===== src/rtl/mc_ctrl_pkg.sv =====
// Shared types and encodings for the multicycle main-control sequencer.
// State enum, opcode constants, ALUOp / ALU B-source encodings and the Moore control decode.
package mc_ctrl_pkg;

    typedef enum logic [3:0] {
        FETCH,
        DECODE,
        EXEC_R,
        EXEC_I,
        ALU_WB,
        MEM_ADDR,
        MEM_RD,
        MEM_WB,
        MEM_WR,
        BRANCH,
        HALT
    } state_t;

    localparam logic [6:0] OP_R      = 7'b0110011;
    localparam logic [6:0] OP_I      = 7'b0010011;
    localparam logic [6:0] OP_LOAD   = 7'b0000011;
    localparam logic [6:0] OP_STORE  = 7'b0100011;
    localparam logic [6:0] OP_BRANCH = 7'b1100011;

    localparam logic [1:0] ALUOP_ADD  = 2'd0;
    localparam logic [1:0] ALUOP_SUB  = 2'd1;
    localparam logic [1:0] ALUOP_FUNC = 2'd2;

    localparam logic [1:0] SRCB_RS2  = 2'd0;
    localparam logic [1:0] SRCB_FOUR = 2'd1;
    localparam logic [1:0] SRCB_IMM  = 2'd2;

    typedef struct packed {
        logic       mem_req;
        logic       mem_we;
        logic       iord;
        logic       pc_write_cond;
        logic       pc_src;
        logic       alu_src_a;
        logic [1:0] alu_src_b;
        logic [1:0] alu_op;
        logic       reg_write;
        logic       mem_to_reg;
    } ctrl_t;

    // Pure Moore decode; ir_write/pc_write are handled separately because they depend on mem_ready.
    function automatic ctrl_t decode_ctrl(input state_t s);
        ctrl_t c;
        c = '0;
        case (s)
            FETCH: begin
                c.mem_req   = 1'b1;
                c.iord      = 1'b0;
                c.alu_src_a = 1'b0;
                c.alu_src_b = SRCB_FOUR;
                c.alu_op    = ALUOP_ADD;
            end
            DECODE: begin
                c.alu_src_a = 1'b0;
                c.alu_src_b = SRCB_IMM;
                c.alu_op    = ALUOP_ADD;
            end
            EXEC_R: begin
                c.alu_src_a = 1'b1;
                c.alu_src_b = SRCB_RS2;
                c.alu_op    = ALUOP_FUNC;
            end
            EXEC_I: begin
                c.alu_src_a = 1'b1;
                c.alu_src_b = SRCB_IMM;
                c.alu_op    = ALUOP_FUNC;
            end
            ALU_WB: begin
                c.reg_write  = 1'b1;
                c.mem_to_reg = 1'b0;
            end
            MEM_ADDR: begin
                c.alu_src_a = 1'b1;
                c.alu_src_b = SRCB_IMM;
                c.alu_op    = ALUOP_ADD;
            end
            MEM_RD: begin
                c.mem_req = 1'b1;
                c.iord    = 1'b1;
            end
            MEM_WB: begin
                c.reg_write  = 1'b1;
                c.mem_to_reg = 1'b1;
            end
            MEM_WR: begin
                c.mem_req = 1'b1;
                c.mem_we  = 1'b1;
                c.iord    = 1'b1;
            end
            BRANCH: begin
                c.alu_src_a     = 1'b1;
                c.alu_src_b     = SRCB_RS2;
                c.alu_op        = ALUOP_SUB;
                c.pc_write_cond = 1'b1;
                c.pc_src        = 1'b1;
            end
            default: c = '0;
        endcase
        return c;
    endfunction

endpackage


===== src/rtl/mc_ctrl_fsm_wait_timer.sv =====
// Memory-request watchdog: counts unanswered request cycles and pulses expire at TIMEOUT.
// TIMEOUT = 0 disables expiry entirely.
module mc_wait_timer #(
    parameter int TIMEOUT = 16,
    parameter int TW      = 5
) (
    input  logic clk,
    input  logic rst,
    input  logic active,
    input  logic done,
    output logic expire
);

    logic [TW-1:0] cnt;

    // A ready in the same cycle as the terminal count wins over expiry.
    assign expire = (TIMEOUT != 0) && active && !done && (cnt == TW'(TIMEOUT));

    always_ff @(posedge clk or posedge rst) begin
        if (rst) begin
            cnt <= '0;
        end else if (!active || done || expire) begin
            cnt <= '0;
        end else begin
            cnt <= cnt + 1'b1;
        end
    end

endmodule


===== src/rtl/mc_ctrl_fsm.sv =====
// Multicycle RV32I main-control sequencer with memory handshake watchdog.
// Optional MC_CTRL_ILLEGAL_TRAP_EN: unknown opcodes trap into HALT and raise a sticky illegal flag.
//
// state    | meaning
// FETCH    | read instruction at PC, PC <= PC+4 on mem_ready
// DECODE   | read registers, precompute branch target in ALUOut
// EXEC_R   | ALU on rs1, rs2 with funct decode
// EXEC_I   | ALU on rs1, immediate with funct decode
// ALU_WB   | write ALUOut to rd
// MEM_ADDR | compute load/store effective address
// MEM_RD   | load request at ALUOut
// MEM_WB   | write MDR to rd
// MEM_WR   | store request at ALUOut
// BRANCH   | compare rs1 - rs2, load branch target if zero
// HALT     | illegal-opcode trap (only with MC_CTRL_ILLEGAL_TRAP_EN)
module mc_ctrl_fsm
    import mc_ctrl_pkg::*;
#(
    parameter int TIMEOUT = 16,
    parameter int TW      = 5
) (
    input  logic       clk,
    input  logic       rst,
    input  logic [6:0] opcode,
    input  logic       zero,
    input  logic       mem_ready,
    output logic       mem_req,
    output logic       mem_we,
    output logic       iord,
    output logic       ir_write,
    output logic       pc_write,
    output logic       pc_write_cond,
    output logic       pc_src,
    output logic       alu_src_a,
    output logic [1:0] alu_src_b,
    output logic [1:0] alu_op,
    output logic       reg_write,
    output logic       mem_to_reg,
`ifdef MC_CTRL_ILLEGAL_TRAP_EN
    output logic       illegal,
`endif
    output logic       bus_err,
    output logic       busy
);

    state_t state;
    state_t state_nxt;
    ctrl_t  ctrl;
    logic   expire;
    logic   fetch_entry;

    // zero is consumed by the datapath, gated there by pc_write_cond.
    logic unused_zero;
    assign unused_zero = zero;

    mc_wait_timer #(
        .TIMEOUT(TIMEOUT),
        .TW     (TW)
    ) u_wait_timer (
        .clk   (clk),
        .rst   (rst),
        .active(ctrl.mem_req),
        .done  (mem_ready),
        .expire(expire)
    );

    always_comb begin
        state_nxt = state;
        case (state)
            FETCH: begin
                if (mem_ready) begin
                    state_nxt = DECODE;
                end else begin
                    state_nxt = FETCH;
                end
            end
            DECODE: begin
                case (opcode)
                    OP_R:               state_nxt = EXEC_R;
                    OP_I:               state_nxt = EXEC_I;
                    OP_LOAD, OP_STORE:  state_nxt = MEM_ADDR;
                    OP_BRANCH:          state_nxt = BRANCH;
`ifdef MC_CTRL_ILLEGAL_TRAP_EN
                    default:            state_nxt = HALT;
`else
                    default:            state_nxt = FETCH;
`endif
                endcase
            end
            EXEC_R:   state_nxt = ALU_WB;
            EXEC_I:   state_nxt = ALU_WB;
            ALU_WB:   state_nxt = FETCH;
            MEM_ADDR: state_nxt = (opcode == OP_LOAD) ? MEM_RD : MEM_WR;
            MEM_RD: begin
                if (mem_ready) begin
                    state_nxt = MEM_WB;
                end else if (expire) begin
                    state_nxt = FETCH;
                end
            end
            MEM_WB:   state_nxt = FETCH;
            MEM_WR: begin
                if (mem_ready || expire) begin
                    state_nxt = FETCH;
                end
            end
            BRANCH:   state_nxt = FETCH;
            HALT:     state_nxt = HALT;
            default:  state_nxt = FETCH;
        endcase
    end

    // A watchdog abort from FETCH back into FETCH counts as a fresh fetch.
    assign fetch_entry = (state_nxt == FETCH) && ((state != FETCH) || expire);

    always_ff @(posedge clk or posedge rst) begin
        if (rst) begin
            state   <= FETCH;
            ctrl    <= decode_ctrl(FETCH);
            bus_err <= 1'b0;
            busy    <= 1'b0;
`ifdef MC_CTRL_ILLEGAL_TRAP_EN
            illegal <= 1'b0;
`endif
        end else begin
            state <= state_nxt;
            ctrl  <= decode_ctrl(state_nxt);
            busy  <= !fetch_entry;
            if (expire) begin
                bus_err <= 1'b1;
            end
`ifdef MC_CTRL_ILLEGAL_TRAP_EN
            if (state_nxt == HALT) begin
                illegal <= 1'b1;
            end
`endif
        end
    end

    assign ir_write      = (state == FETCH) && mem_ready;
    assign pc_write      = (state == FETCH) && mem_ready;
    assign mem_req       = ctrl.mem_req;
    assign mem_we        = ctrl.mem_we;
    assign iord          = ctrl.iord;
    assign pc_write_cond = ctrl.pc_write_cond;
    assign pc_src        = ctrl.pc_src;
    assign alu_src_a     = ctrl.alu_src_a;
    assign alu_src_b     = ctrl.alu_src_b;
    assign alu_op        = ctrl.alu_op;
    assign reg_write     = ctrl.reg_write;
    assign mem_to_reg    = ctrl.mem_to_reg;

endmodule


===== config.mk =====
export PLATFORM = ihp-sg13g2
export DESIGN_NAME = mc_ctrl_fsm
export DESIGN_NICKNAME = d
export VERILOG_FILES = /design/src/rtl/mc_ctrl_pkg.sv /design/src/rtl/mc_ctrl_fsm_wait_timer.sv /design/src/rtl/mc_ctrl_fsm.sv
export SDC_FILE = /design/constraint.sdc
export NUM_CORES = 1
export LEC_CHECK = 0
export BUFFER_PORTS_ARGS = -buffer_cell sg13g2_buf_2
export CAP_MARGIN = 20
export CORE_AREA = 20 20 85 88
export DETAILED_ROUTE_END_ITERATION = 12
export DIE_AREA = 0 0 105 108
export HOLD_SLACK_MARGIN = 0.08
export PLACE_DENSITY = 0.66
export SLEW_MARGIN = 25
export SYNTH_ARGS = -nofsm -noshare
export SYNTH_HDL_FRONTEND = slang
export SYNTH_SLANG_ARGS = --single-unit

===== constraint.sdc =====
create_clock -name clk -period 1.3 [get_ports clk]
set_input_delay 0.13 -clock clk [delete_from_list [all_inputs] [get_ports clk]]
set_output_delay 0.13 -clock clk [all_outputs]
set_load 0.01 [all_outputs]

==> impl_metrics.py, run 1 <==
metrics = {
    "clocking": {
        "max_h_tree_level": 2,
        "cts_sinks": 21,
        "clk-insertion-delay-late_ns": 0.19,
        "cts_tree": "done",
        "cts_made_buffers": 5,
        "cts_root_buffer": "buf_2",
        "cts_max_path_buffers": 2,
        "cts_setup_buffers": 0,
        "cts_hold_fix_bufs": 0,
        "clk_transition_reported_paths_ns": 0.06,
        "cts-resized-gates": 0,
    },
    "min_path": {
        "hp-start": "mem_ready",
        "timing.hold.worst.class": "primary input to register",
        "hold_path_end": "u_wait_timer.cnt[0]$_DFF_PP0_",
        "hold_depth": 3,
    },
    "pwr": {
        "power-per-cell-area_mw_per_mm2": 570,
        "leakage_nw": 135,
        "fin_total_pwr_w": 0.00121,
        "peakVddDrop_uv": 4140,
    },
    "logic_synthesis": {
        "synth.lib_cells_used.distinct": 23,
        "synth.ff_latch_count": 21,
        "synth_cells": 108,
        "post-synth-top-area-cell": "dfrbpq_1",
        "synth_area_leaders": "dfrbpq_1, nor2_1, and2_1",
        "yosys.area.top_type_share": 0.564,
        "synth_seq_area_share": 0.564,
        "yosys_warns": 1,
        "avgSynthCellArea_um2": 16.9,
        "synthesis.area_mm2": 0.00183,
        "syn_nets": 119,
    },
    "sta": {
        "worst_clock_skew_ns": 0.00611,
        "final-hold-violation-count": 0,
        "max_clock_freq_mhz": 835,
        "finalSetupTns_ns": 0,
        "grt_setup_unrepaired": "no",
        "final_max_slew_viol_count": 0,
        "max-slew-margin-rel": 0.914,
        "drv_fanout": 0,
        "setup_viol_count_final": 0,
        "fin_crit_sh": 0.922,
        "post-route-min-period_ns": 1.20,
        "tightestPinTransition_ns": 0.215,
    },
    "cells_and_area": {
        "top_register": "u_wait_timer.cnt",
        "layout.area.seq_mm2": 0.00103,
        "final_layout_size_suffix_gt1_frac": 0.232,
        "final.fill_count": 252,
        "largest_register_ffs": 5,
        "areaGrowthSynthToFinish_pct": 16.1,
        "multi_input_comb_area_um2": 715,
        "final_design_area_no_fill_mm2": 0.00212,
        "antennaDiodeCount": 0,
        "reg.largest.list": "u_wait_timer.cnt: 5 flops, state: 4 flops",
        "nNetsFinal": 152,
    },
    "drt": {
        "post_drt_via_cell_ratio": 5.64,
        "detailroute.via_count": 801,
        "drc_viols": 0,
        "drt-initial-drc-count": 62,
        "total_routed_length_um": 3080,
        "post_drt_wl_per_cell_um": 21.7,
        "ant_nets": 0,
        "drt-pass1-iter-count": 4,
    },
    "critical_path": {
        "critPathRequiredTime_ns": 1.37,
        "timing.reg2reg.worst_path_depth": 5,
        "timing.reg2reg.setup_slack_ns": 0.10,
        "critical_path.reg2reg.endpoint": "alu_src_b[1]$_DFF_PP0_",
        "critPathMaxFanout": 4,
        "critPathKind": "register to register",
        "end_kind": "register",
        "r2r_start": "u_wait_timer.cnt[0]$_DFF_PP0_",
        "crit_path_start_kind": "register",
        "arrival_ns": 1.27,
    },
    "floorplanning": {
        "floorplan.die.width_um": 105,
        "core_area_mm2": 0.00416,
        "rows": 17,
        "die_y_um": 108,
        "nWellTaps": 0,
        "fp.dieArea_mm2": 0.0113,
        "pin_count": 27,
        "start_util": 0.438,
    },
    "global_route": {
        "wire_length_of_the_first_global_routing_pass_um": 5060,
        "grt_usage": 0.0409,
        "globalRoute.totalOverflow": 0,
        "number_of_antenna_violations_at_the_first_check_in_global_routing": 0,
        "pin_count_of_the_biggest_net_entering_global_routing": 9,
        "via_count_of_the_first_global_routing_pass": 816,
    },
    "status": {
        "status": "finished, final reports clean",
    },
    "place": {
        "numPortBuffers": 25,
        "placement_cell_area_mm2": 0.00206,
        "post-dp-hpwl_um": 2520,
        "place_congestion": 0.518,
    },
    "job": {
        "max_cap_violations": 0,
    },
}
area by class of cell:
cell class	count	area share
Sequential cell	21	0.485
Multi-Input combinational cell	74	0.337
Timing Repair Buffer	31	0.128
Clock buffer	5	0.0214
Inverter	8	0.0205
Clock inverter	3	0.00771
logic make-up after synthesis:
logic type | count (synthesis) | synth area share
AO/OA/AOI/OAI | 15 | 0.0844
AND/OR/NAND/NOR | 55 | 0.275
XOR/XNOR | 4 | 0.0318
flip-flops | 21 | 0.564
buffers and inverters | 13 | 0.0447
worst max path at each step:
| stage | startpoint | cells after the start | endpoint | slack (ns) |
|---|---|---|---|---|
| after CTS | u_wait_timer.cnt[0]$_DFF_PP0_ | 5 | alu_src_b[1]$_DFF_PP0_ | 0.09 |
| after global placement | u_wait_timer.cnt[0]$_DFF_PP0_ | 5 | alu_src_b[1]$_DFF_PP0_ | 0.17 |
| after floorplan | u_wait_timer.cnt[0]$_DFF_PP0_ | 5 | alu_src_b[1]$_DFF_PP0_ | 0.22 |
| after detailed placement | u_wait_timer.cnt[0]$_DFF_PP0_ | 5 | alu_src_b[1]$_DFF_PP0_ | 0.13 |
| after global routing | u_wait_timer.cnt[0]$_DFF_PP0_ | 5 | alu_src_b[1]$_DFF_PP0_ | 0.02 |
| final | u_wait_timer.cnt[0]$_DFF_PP0_ | 5 | alu_src_b[1]$_DFF_PP0_ | 0.10 |
power breakdown:
part | internal (W) | switching [W]
Combinational | 0.0000431 | 0.0000469
Clock | 0.0000836 | 0.000132
Sequential | 0.000892 | 0.0000113
cell usage in the layout, fill, tap and decap left out, types with 2 or more instances in the layout:
cell	n
a21o_1	3
a21oi_1	6
a22oi_1	4
and2_1	8
and4_1	2
buf_1	6
buf_2	30
dfrbpq_1	21
inv_1	11
nand2_1	6
nand2b_1	6
nand3_1	3
nand4_1	2
nor2_1	12
nor2b_1	5
nor3_1	3
nor4_1	4
o21ai_1	2
xnor2_1	4
synthesized netlist by cell type:
library cell,number
and2_1,8
xnor2_1,4
nor2b_1,5
nand2b_1,6
nor4_1,4
nand4_1,2
inv_1,8
o21ai_1,2
nor3_1,3
nand2_1,6
a22oi_1,4
dfrbpq_1,21
nor3_2,1
nand3_1,3
and3_1,1
nor2_1,12
a21o_1,3
or2_2,1
and4_1,2
nor2_2,1
buf_2,1
a21oi_1,6
buf_1,4
layer usage:
layer / up-vias / wire, µm / GRT usage
Metal1: 444 / - / -
Metal2: 351 / 1780 / 0.108
Metal3: 6 / 1290 / 0.0609
Metal4: 0 / 9 / 0
Metal5: - / 0 / 0
worst max-delay path, stage by stage (launching register included):
cell and delay [ns]:
dfrbpq_1 0.23, nor3_2 0.12, nand4_1 0.23, a22oi_1 0.16, and4_1 0.24, a21o_1 0.12
through the flow:
step,instances,utilization,setup WS (ns),hold WS (ns)
6_report,142,0.509,0.102,0.137
3_5_place_dp,134,0.494,0.131,0.290
4_1_cts,142,0.509,0.0932,0.127
3_3_place_gp,134,0.494,0.173,0.278
5_1_grt,142,0.509,0.0196,0.120
2_1_floorplan,108,-,0.218,0.225
(Power assumes the default switching activity.)
==> run 2, diff against run 1 <==
--- a/config.mk
+++ b/config.mk
@@ -11,8 +11,9 @@
 export DETAILED_ROUTE_END_ITERATION = 12
 export DIE_AREA = 0 0 105 108
 export HOLD_SLACK_MARGIN = 0.08
-export PLACE_DENSITY = 0.66
-export SLEW_MARGIN = 25
+export PLACE_DENSITY = 0.68
+export RECOVER_POWER = 25
+export SLEW_MARGIN = 20
 export SYNTH_ARGS = -nofsm -noshare
 export SYNTH_HDL_FRONTEND = slang
 export SYNTH_SLANG_ARGS = --single-unit
==> impl_metrics.py, run 2 (same netlist as run 1, synthesis figures left out) <==
metrics = {
    "status": {
        "status": "finished, final reports clean",
    },
    "min_path": {
        "hold_depth": 3,
        "timing.hold.worst.class": "primary input to register",
        "hold_path_end": "u_wait_timer.cnt[0]$_DFF_PP0_",
        "hp-start": "mem_ready",
    },
    "sta": {
        "fin_crit_sh": 0.899,
        "worst_clock_skew_ns": 0.00698,
        "final-hold-violation-count": 0,
        "timing.hold.ws_ns": 0.145,
        "max-slew-margin-rel": 0.923,
        "setup_viol_count_final": 0,
        "drv_fanout": 0,
        "final_max_slew_viol_count": 0,
        "tightestPinTransition_ns": 0.193,
        "post-route-min-period_ns": 1.17,
        "grt_setup_unrepaired": "no",
        "finalSetupTns_ns": 0,
        "max_clock_freq_mhz": 855,
    },
    "floorplanning": {
        "start_util": 0.438,
        "die_y_um": 108,
        "nWellTaps": 0,
        "floorplan.die.width_um": 105,
        "fp.dieArea_mm2": 0.0113,
        "core_area_mm2": 0.00416,
        "pin_count": 27,
        "rows": 17,
    },
    "drt": {
        "ant_nets": 0,
        "drt-initial-drc-count": 55,
        "drc_viols": 0,
        "total_routed_length_um": 3140,
        "post_drt_via_cell_ratio": 5.64,
        "drt-pass1-iter-count": 4,
        "post_drt_wl_per_cell_um": 21.8,
        "detailroute.via_count": 812,
    },
    "cells_and_area": {
        "antennaDiodeCount": 0,
        "layout.core_utilization": 0.512,
        "layout.cells.most_common": "buf_2",
        "areaGrowthSynthToFinish_pct": 16.9,
        "nNetsFinal": 154,
        "commonest_non_fill_non_tap_cells_in_the_layout": "buf_2, dfrbpq_1, nor2_1",
        "final.fill_count": 254,
        "reg.largest.list": "u_wait_timer.cnt: 5 flops, state: 4 flops",
        "layout.area.seq_mm2": 0.00103,
        "top_register": "u_wait_timer.cnt",
        "final_layout_size_suffix_gt1_frac": 0.229,
        "multi_input_comb_area_um2": 715,
        "largest_register_ffs": 5,
    },
    "place": {
        "place_congestion": 0.524,
        "numPortBuffers": 25,
        "post-dp-hpwl_um": 2590,
    },
    "clocking": {
        "cts_made_buffers": 5,
        "cts-resized-gates": 0,
        "cts_sinks": 21,
        "cts_root_buffer": "buf_2",
        "clk_transition_reported_paths_ns": 0.07,
        "cts_max_path_buffers": 2,
        "clk-insertion-delay-late_ns": 0.19,
        "cts_tree": "done",
        "max_h_tree_level": 2,
        "cts_setup_buffers": 0,
    },
    "global_route": {
        "globalRoute.totalOverflow": 0,
        "pin_count_of_the_biggest_net_entering_global_routing": 9,
        "via_count_of_the_first_global_routing_pass": 851,
        "grt_usage": 0.0417,
        "number_of_antenna_violations_at_the_first_check_in_global_routing": 0,
        "wire_length_of_the_first_global_routing_pass_um": 5190,
    },
    "job": {
        "max_cap_violations": 0,
    },
    "critical_path": {
        "critPathMaxFanout": 4,
        "crit_path_start_kind": "register",
        "max_stage_delay_ns": 0.24,
        "end_kind": "register",
        "arrival_ns": 1.24,
        "timing.reg2reg.setup_slack_ns": 0.13,
        "timing.reg2reg.worst_path_depth": 5,
        "cp_slowest_cell": "and4_1",
        "crit_chain": "nor3_2 > nand4_1 > a22oi_1 > and4_1 > a21o_1",
        "critical_path.reg2reg.endpoint": "alu_src_b[1]$_DFF_PP0_",
        "critPathRequiredTime_ns": 1.37,
        "r2r_start": "u_wait_timer.cnt[0]$_DFF_PP0_",
        "critPathKind": "register to register",
    },
    "pwr": {
        "power-per-cell-area_mw_per_mm2": 567,
        "peakVddDrop_uv": 2780,
        "leakage_nw": 134,
    },
}
run 2: how the worst max path moves through the flow:
stage | cells past startpoint | start | endpoint | slack, ns
finish | 5 | u_wait_timer.cnt[0]$_DFF_PP0_ | alu_src_b[1]$_DFF_PP0_ | 0.13
global route | 5 | u_wait_timer.cnt[0]$_DFF_PP0_ | alu_src_b[1]$_DFF_PP0_ | 0.003
floorplan | 5 | u_wait_timer.cnt[0]$_DFF_PP0_ | alu_src_b[1]$_DFF_PP0_ | 0.22
global placement | 5 | u_wait_timer.cnt[0]$_DFF_PP0_ | alu_src_b[1]$_DFF_PP0_ | 0.17
CTS | 5 | u_wait_timer.cnt[0]$_DFF_PP0_ | alu_src_b[1]$_DFF_PP0_ | 0.12
detailed placement | 6 | mem_ready | alu_src_b[1]$_DFF_PP0_ | 0.15
run 2: final cells by class:
type / count / share of cell area
flip-flops and latches: 21 / 0.482
multi-input cells: 74 / 0.335
repair buffers: 33 / 0.134
clock buffers: 5 / 0.0213
inverters: 8 / 0.0204
clock inverters: 3 / 0.00765
run 2: power breakdown:
part           internal (W)  switching, W  total (W)
logic             0.0000437     0.0000476  0.0000913
clock network     0.0000837      0.000131   0.000215
registers          0.000892     0.0000111   0.000903
run 2: worst max-delay path: cells and delay by family (launching register included):
family,cells,cell delay (ns)
compound gates,2,0.27
flops,1,0.22
simple gates,3,0.56
run 2: repair_timing:
action	4_1_cts	5_1_grt
endpoints found under the hold margin	0	0
hold buffers	0	0
setup endpoints to repair	0	1
run 2: layer usage:
metal | up-vias | wire length [µm] | GRT usage
Metal1 | 447 | - | -
Metal2 | 359 | 1830 | 0.107
Metal3 | 6 | 1290 | 0.0641
Metal4 | 0 | 30 | 0
Metal5 | - | 0 | 0
run 2: metrics by stage:
step           worst slack (ns)  power, W  std cells  area [µm²]
3_5_place_dp              0.151   0.00101        136        2070
3_3_place_gp              0.170   0.00101        136        2070
2_1_floorplan             0.218  0.000970        108        1830
4_1_cts                   0.118   0.00122        144        2130
5_1_grt                 0.00323   0.00125        144        2130
6_report                  0.131   0.00121        144        2130
==> run 3, diff against run 2 <==
--- a/config.mk
+++ b/config.mk
@@ -11,6 +11,7 @@
 export DETAILED_ROUTE_END_ITERATION = 12
 export DIE_AREA = 0 0 105 108
 export HOLD_SLACK_MARGIN = 0.08
+export MAX_ROUTING_LAYER = Metal4
 export PLACE_DENSITY = 0.68
 export RECOVER_POWER = 25
 export SLEW_MARGIN = 20
==> constraint.sdc (replaced) <==
create_clock -name clk -period 1.25 [get_ports clk]
set_input_delay 0.125 -clock clk [delete_from_list [all_inputs] [get_ports clk]]
set_output_delay 0.125 -clock clk [all_outputs]
set_load 0.01 [all_outputs]
==> impl_metrics.py, run 3 (same netlist as run 1, synthesis figures left out) <==
metrics = {
    "critical_path": {
        "end_kind": "register",
        "r2r_start": "u_wait_timer.cnt[0]$_DFF_PP0_",
        "critical_path.reg2reg.endpoint": "alu_src_b[1]$_DFF_PP0_",
        "max_stage_delay_ns": 0.23,
        "arrival_ns": 1.21,
        "crit_path_start_kind": "register",
        "crit_chain": "nor3_2 > nand4_1 > buf_2 > a22oi_1 > and4_1 > a21o_1",
        "timing.reg2reg.worst_path_depth": 6,
        "critPathMaxFanout": 4,
        "critPathKind": "register to register",
        "timing.reg2reg.setup_slack_ns": 0.11,
        "cp_slowest_cell": "and4_1",
        "cpLargestDelayFamily": "simple AND/OR/NAND/NOR gates",
        "critPathRequiredTime_ns": 1.33,
        "critPathBufInv": 1,
    },
    "cells_and_area": {
        "reg.largest.list": "u_wait_timer.cnt: 5 flops, state: 4 flops",
        "nNetsFinal": 156,
        "top_register": "u_wait_timer.cnt",
        "antennaDiodeCount": 0,
        "final_layout_size_suffix_gt1_frac": 0.233,
        "commonest_non_fill_non_tap_cells_in_the_layout": "buf_2, dfrbpq_1, nor2_1",
        "layout.cells.most_common": "buf_2",
        "post_layout_nonfiller_instances": 146,
        "final_design_area_no_fill_mm2": 0.00215,
        "largest_register_ffs": 5,
        "areaGrowthSynthToFinish_pct": 17.8,
    },
    "drt": {
        "detail_route.wirelength.metal2_um": 1840,
        "drt-initial-drc-count": 52,
        "drt-pass1-iter-count": 4,
        "post_drt_via_cell_ratio": 5.67,
        "post_drt_wl_per_cell_um": 22.0,
        "route.metal4.wl_um": 53,
        "ant_nets": 0,
        "drc_viols": 0,
        "detailroute.via_count": 828,
        "total_routed_length_um": 3210,
        "metal3RoutedLength_um": 1320,
    },
    "floorplanning": {
        "fp.dieArea_mm2": 0.0113,
        "start_util": 0.438,
        "core_area_mm2": 0.00416,
        "nWellTaps": 0,
        "pin_count": 27,
        "floorplan.die.width_um": 105,
        "rows": 17,
        "die_y_um": 108,
    },
    "sta": {
        "tightestPinTransition_ns": 0.194,
        "drv_fanout": 0,
        "finalSetupTns_ns": 0,
        "setup_viol_count_final": 0,
        "grt_setup_unrepaired": "no",
        "fin_crit_sh": 0.910,
        "timing.hold.ws_ns": 0.131,
        "final_max_slew_viol_count": 0,
        "post-route-min-period_ns": 1.14,
        "final-hold-violation-count": 0,
        "max-slew-margin-rel": 0.923,
        "max_clock_freq_mhz": 879,
        "worst_clock_skew_ns": 0.00685,
    },
    "status": {
        "status": "finished, final reports clean",
    },
    "global_route": {
        "globalRoute.totalOverflow": 0,
        "grt_usage": 0.0573,
        "number_of_antenna_violations_at_the_first_check_in_global_routing": 0,
        "pin_count_of_the_biggest_net_entering_global_routing": 9,
        "wire_length_of_the_first_global_routing_pass_um": 5110,
        "via_count_of_the_first_global_routing_pass": 805,
    },
    "place": {
        "count_of_placed_standard_cells_including_taps": 137,
        "place_congestion": 0.650,
        "numPortBuffers": 25,
        "post-dp-hpwl_um": 2640,
        "placement_cell_area_mm2": 0.00208,
    },
    "clocking": {
        "clk_transition_reported_paths_ns": 0.07,
        "cts_setup_buffers": 0,
        "cts_max_path_buffers": 2,
        "cts_sinks": 21,
        "cts-resized-gates": 0,
        "cts_root_buffer": "buf_2",
        "cts_hold_fix_bufs": 0,
        "clk-insertion-delay-late_ns": 0.19,
        "max_h_tree_level": 2,
        "cts_tree": "done",
        "cts_made_buffers": 5,
    },
    "pwr": {
        "leakage_nw": 131,
        "peakVddDrop_uv": 3030,
        "power-per-cell-area_mw_per_mm2": 587,
    },
    "min_path": {
        "hold_path_end": "u_wait_timer.cnt[0]$_DFF_PP0_",
        "timing.hold.worst.class": "primary input to register",
        "hp-start": "mem_ready",
        "hold_depth": 3,
    },
    "job": {
        "max_cap_violations": 0,
    },
}
-- run 3: changes by cell type in the layout (fill, tap and decap cells not counted), sizes merged --
cell | before | now
buf | 38 | 40
-- run 3: power by group --
group	switching, W	total [W]	internal [W]
logic	0.0000526	0.0000990	0.0000463
registers	0.00000978	0.000937	0.000928
clock network	0.000139	0.000226	0.0000870
total	0.000202	0.00126	0.00106
-- run 3: per-stage QoR --
step	total power [W]	setup WS (ns)	util
after floorplan	0.00101	0.168	-
after global placement	0.00105	0.139	0.499
after detailed placement	0.00105	0.103	0.499
after CTS	0.00127	0.0738	0.514
after global routing	0.00130	0.0105	0.516
final	0.00126	0.112	0.516
-- run 3: cell type report --
class / count / area (µm²)
Timing Repair Buffer: 35 / 301
Inverter: 8 / 43.5
Sequential cell: 21 / 1030
Fill cell: 256 / 2010
Multi-Input combinational cell: 74 / 715
Clock buffer: 5 / 45.4
Clock inverter: 3 / 16.3
-- run 3: tightest hold or removal path, cell delays in order --
cell     delay, ns
buf_2         0.06
nor3_2        0.04
nor2b_1       0.07
-- run 3: how the worst max path moves through the flow --
stage	startpoint	to	slack, ns	cells after the start
finish	u_wait_timer.cnt[0]$_DFF_PP0_	alu_src_b[1]$_DFF_PP0_	0.11	6
global route	state[0]$_DFF_PP0_	ir_write	0.01	4
CTS	u_wait_timer.cnt[0]$_DFF_PP0_	alu_src_b[1]$_DFF_PP0_	0.07	5
detailed placement	u_wait_timer.cnt[0]$_DFF_PP0_	alu_src_b[1]$_DFF_PP0_	0.10	5
global placement	u_wait_timer.cnt[0]$_DFF_PP0_	alu_src_b[1]$_DFF_PP0_	0.14	5
floorplan	u_wait_timer.cnt[0]$_DFF_PP0_	alu_src_b[1]$_DFF_PP0_	0.17	5
-- run 3: layer usage --
layer   global-route usage  up-vias  part of all wire
Metal1                   -      452                 -
Metal2               0.112      360              0.57
Metal3              0.0593       16              0.41
Metal4                   0        0             0.017
Metal5                   -        -                 0
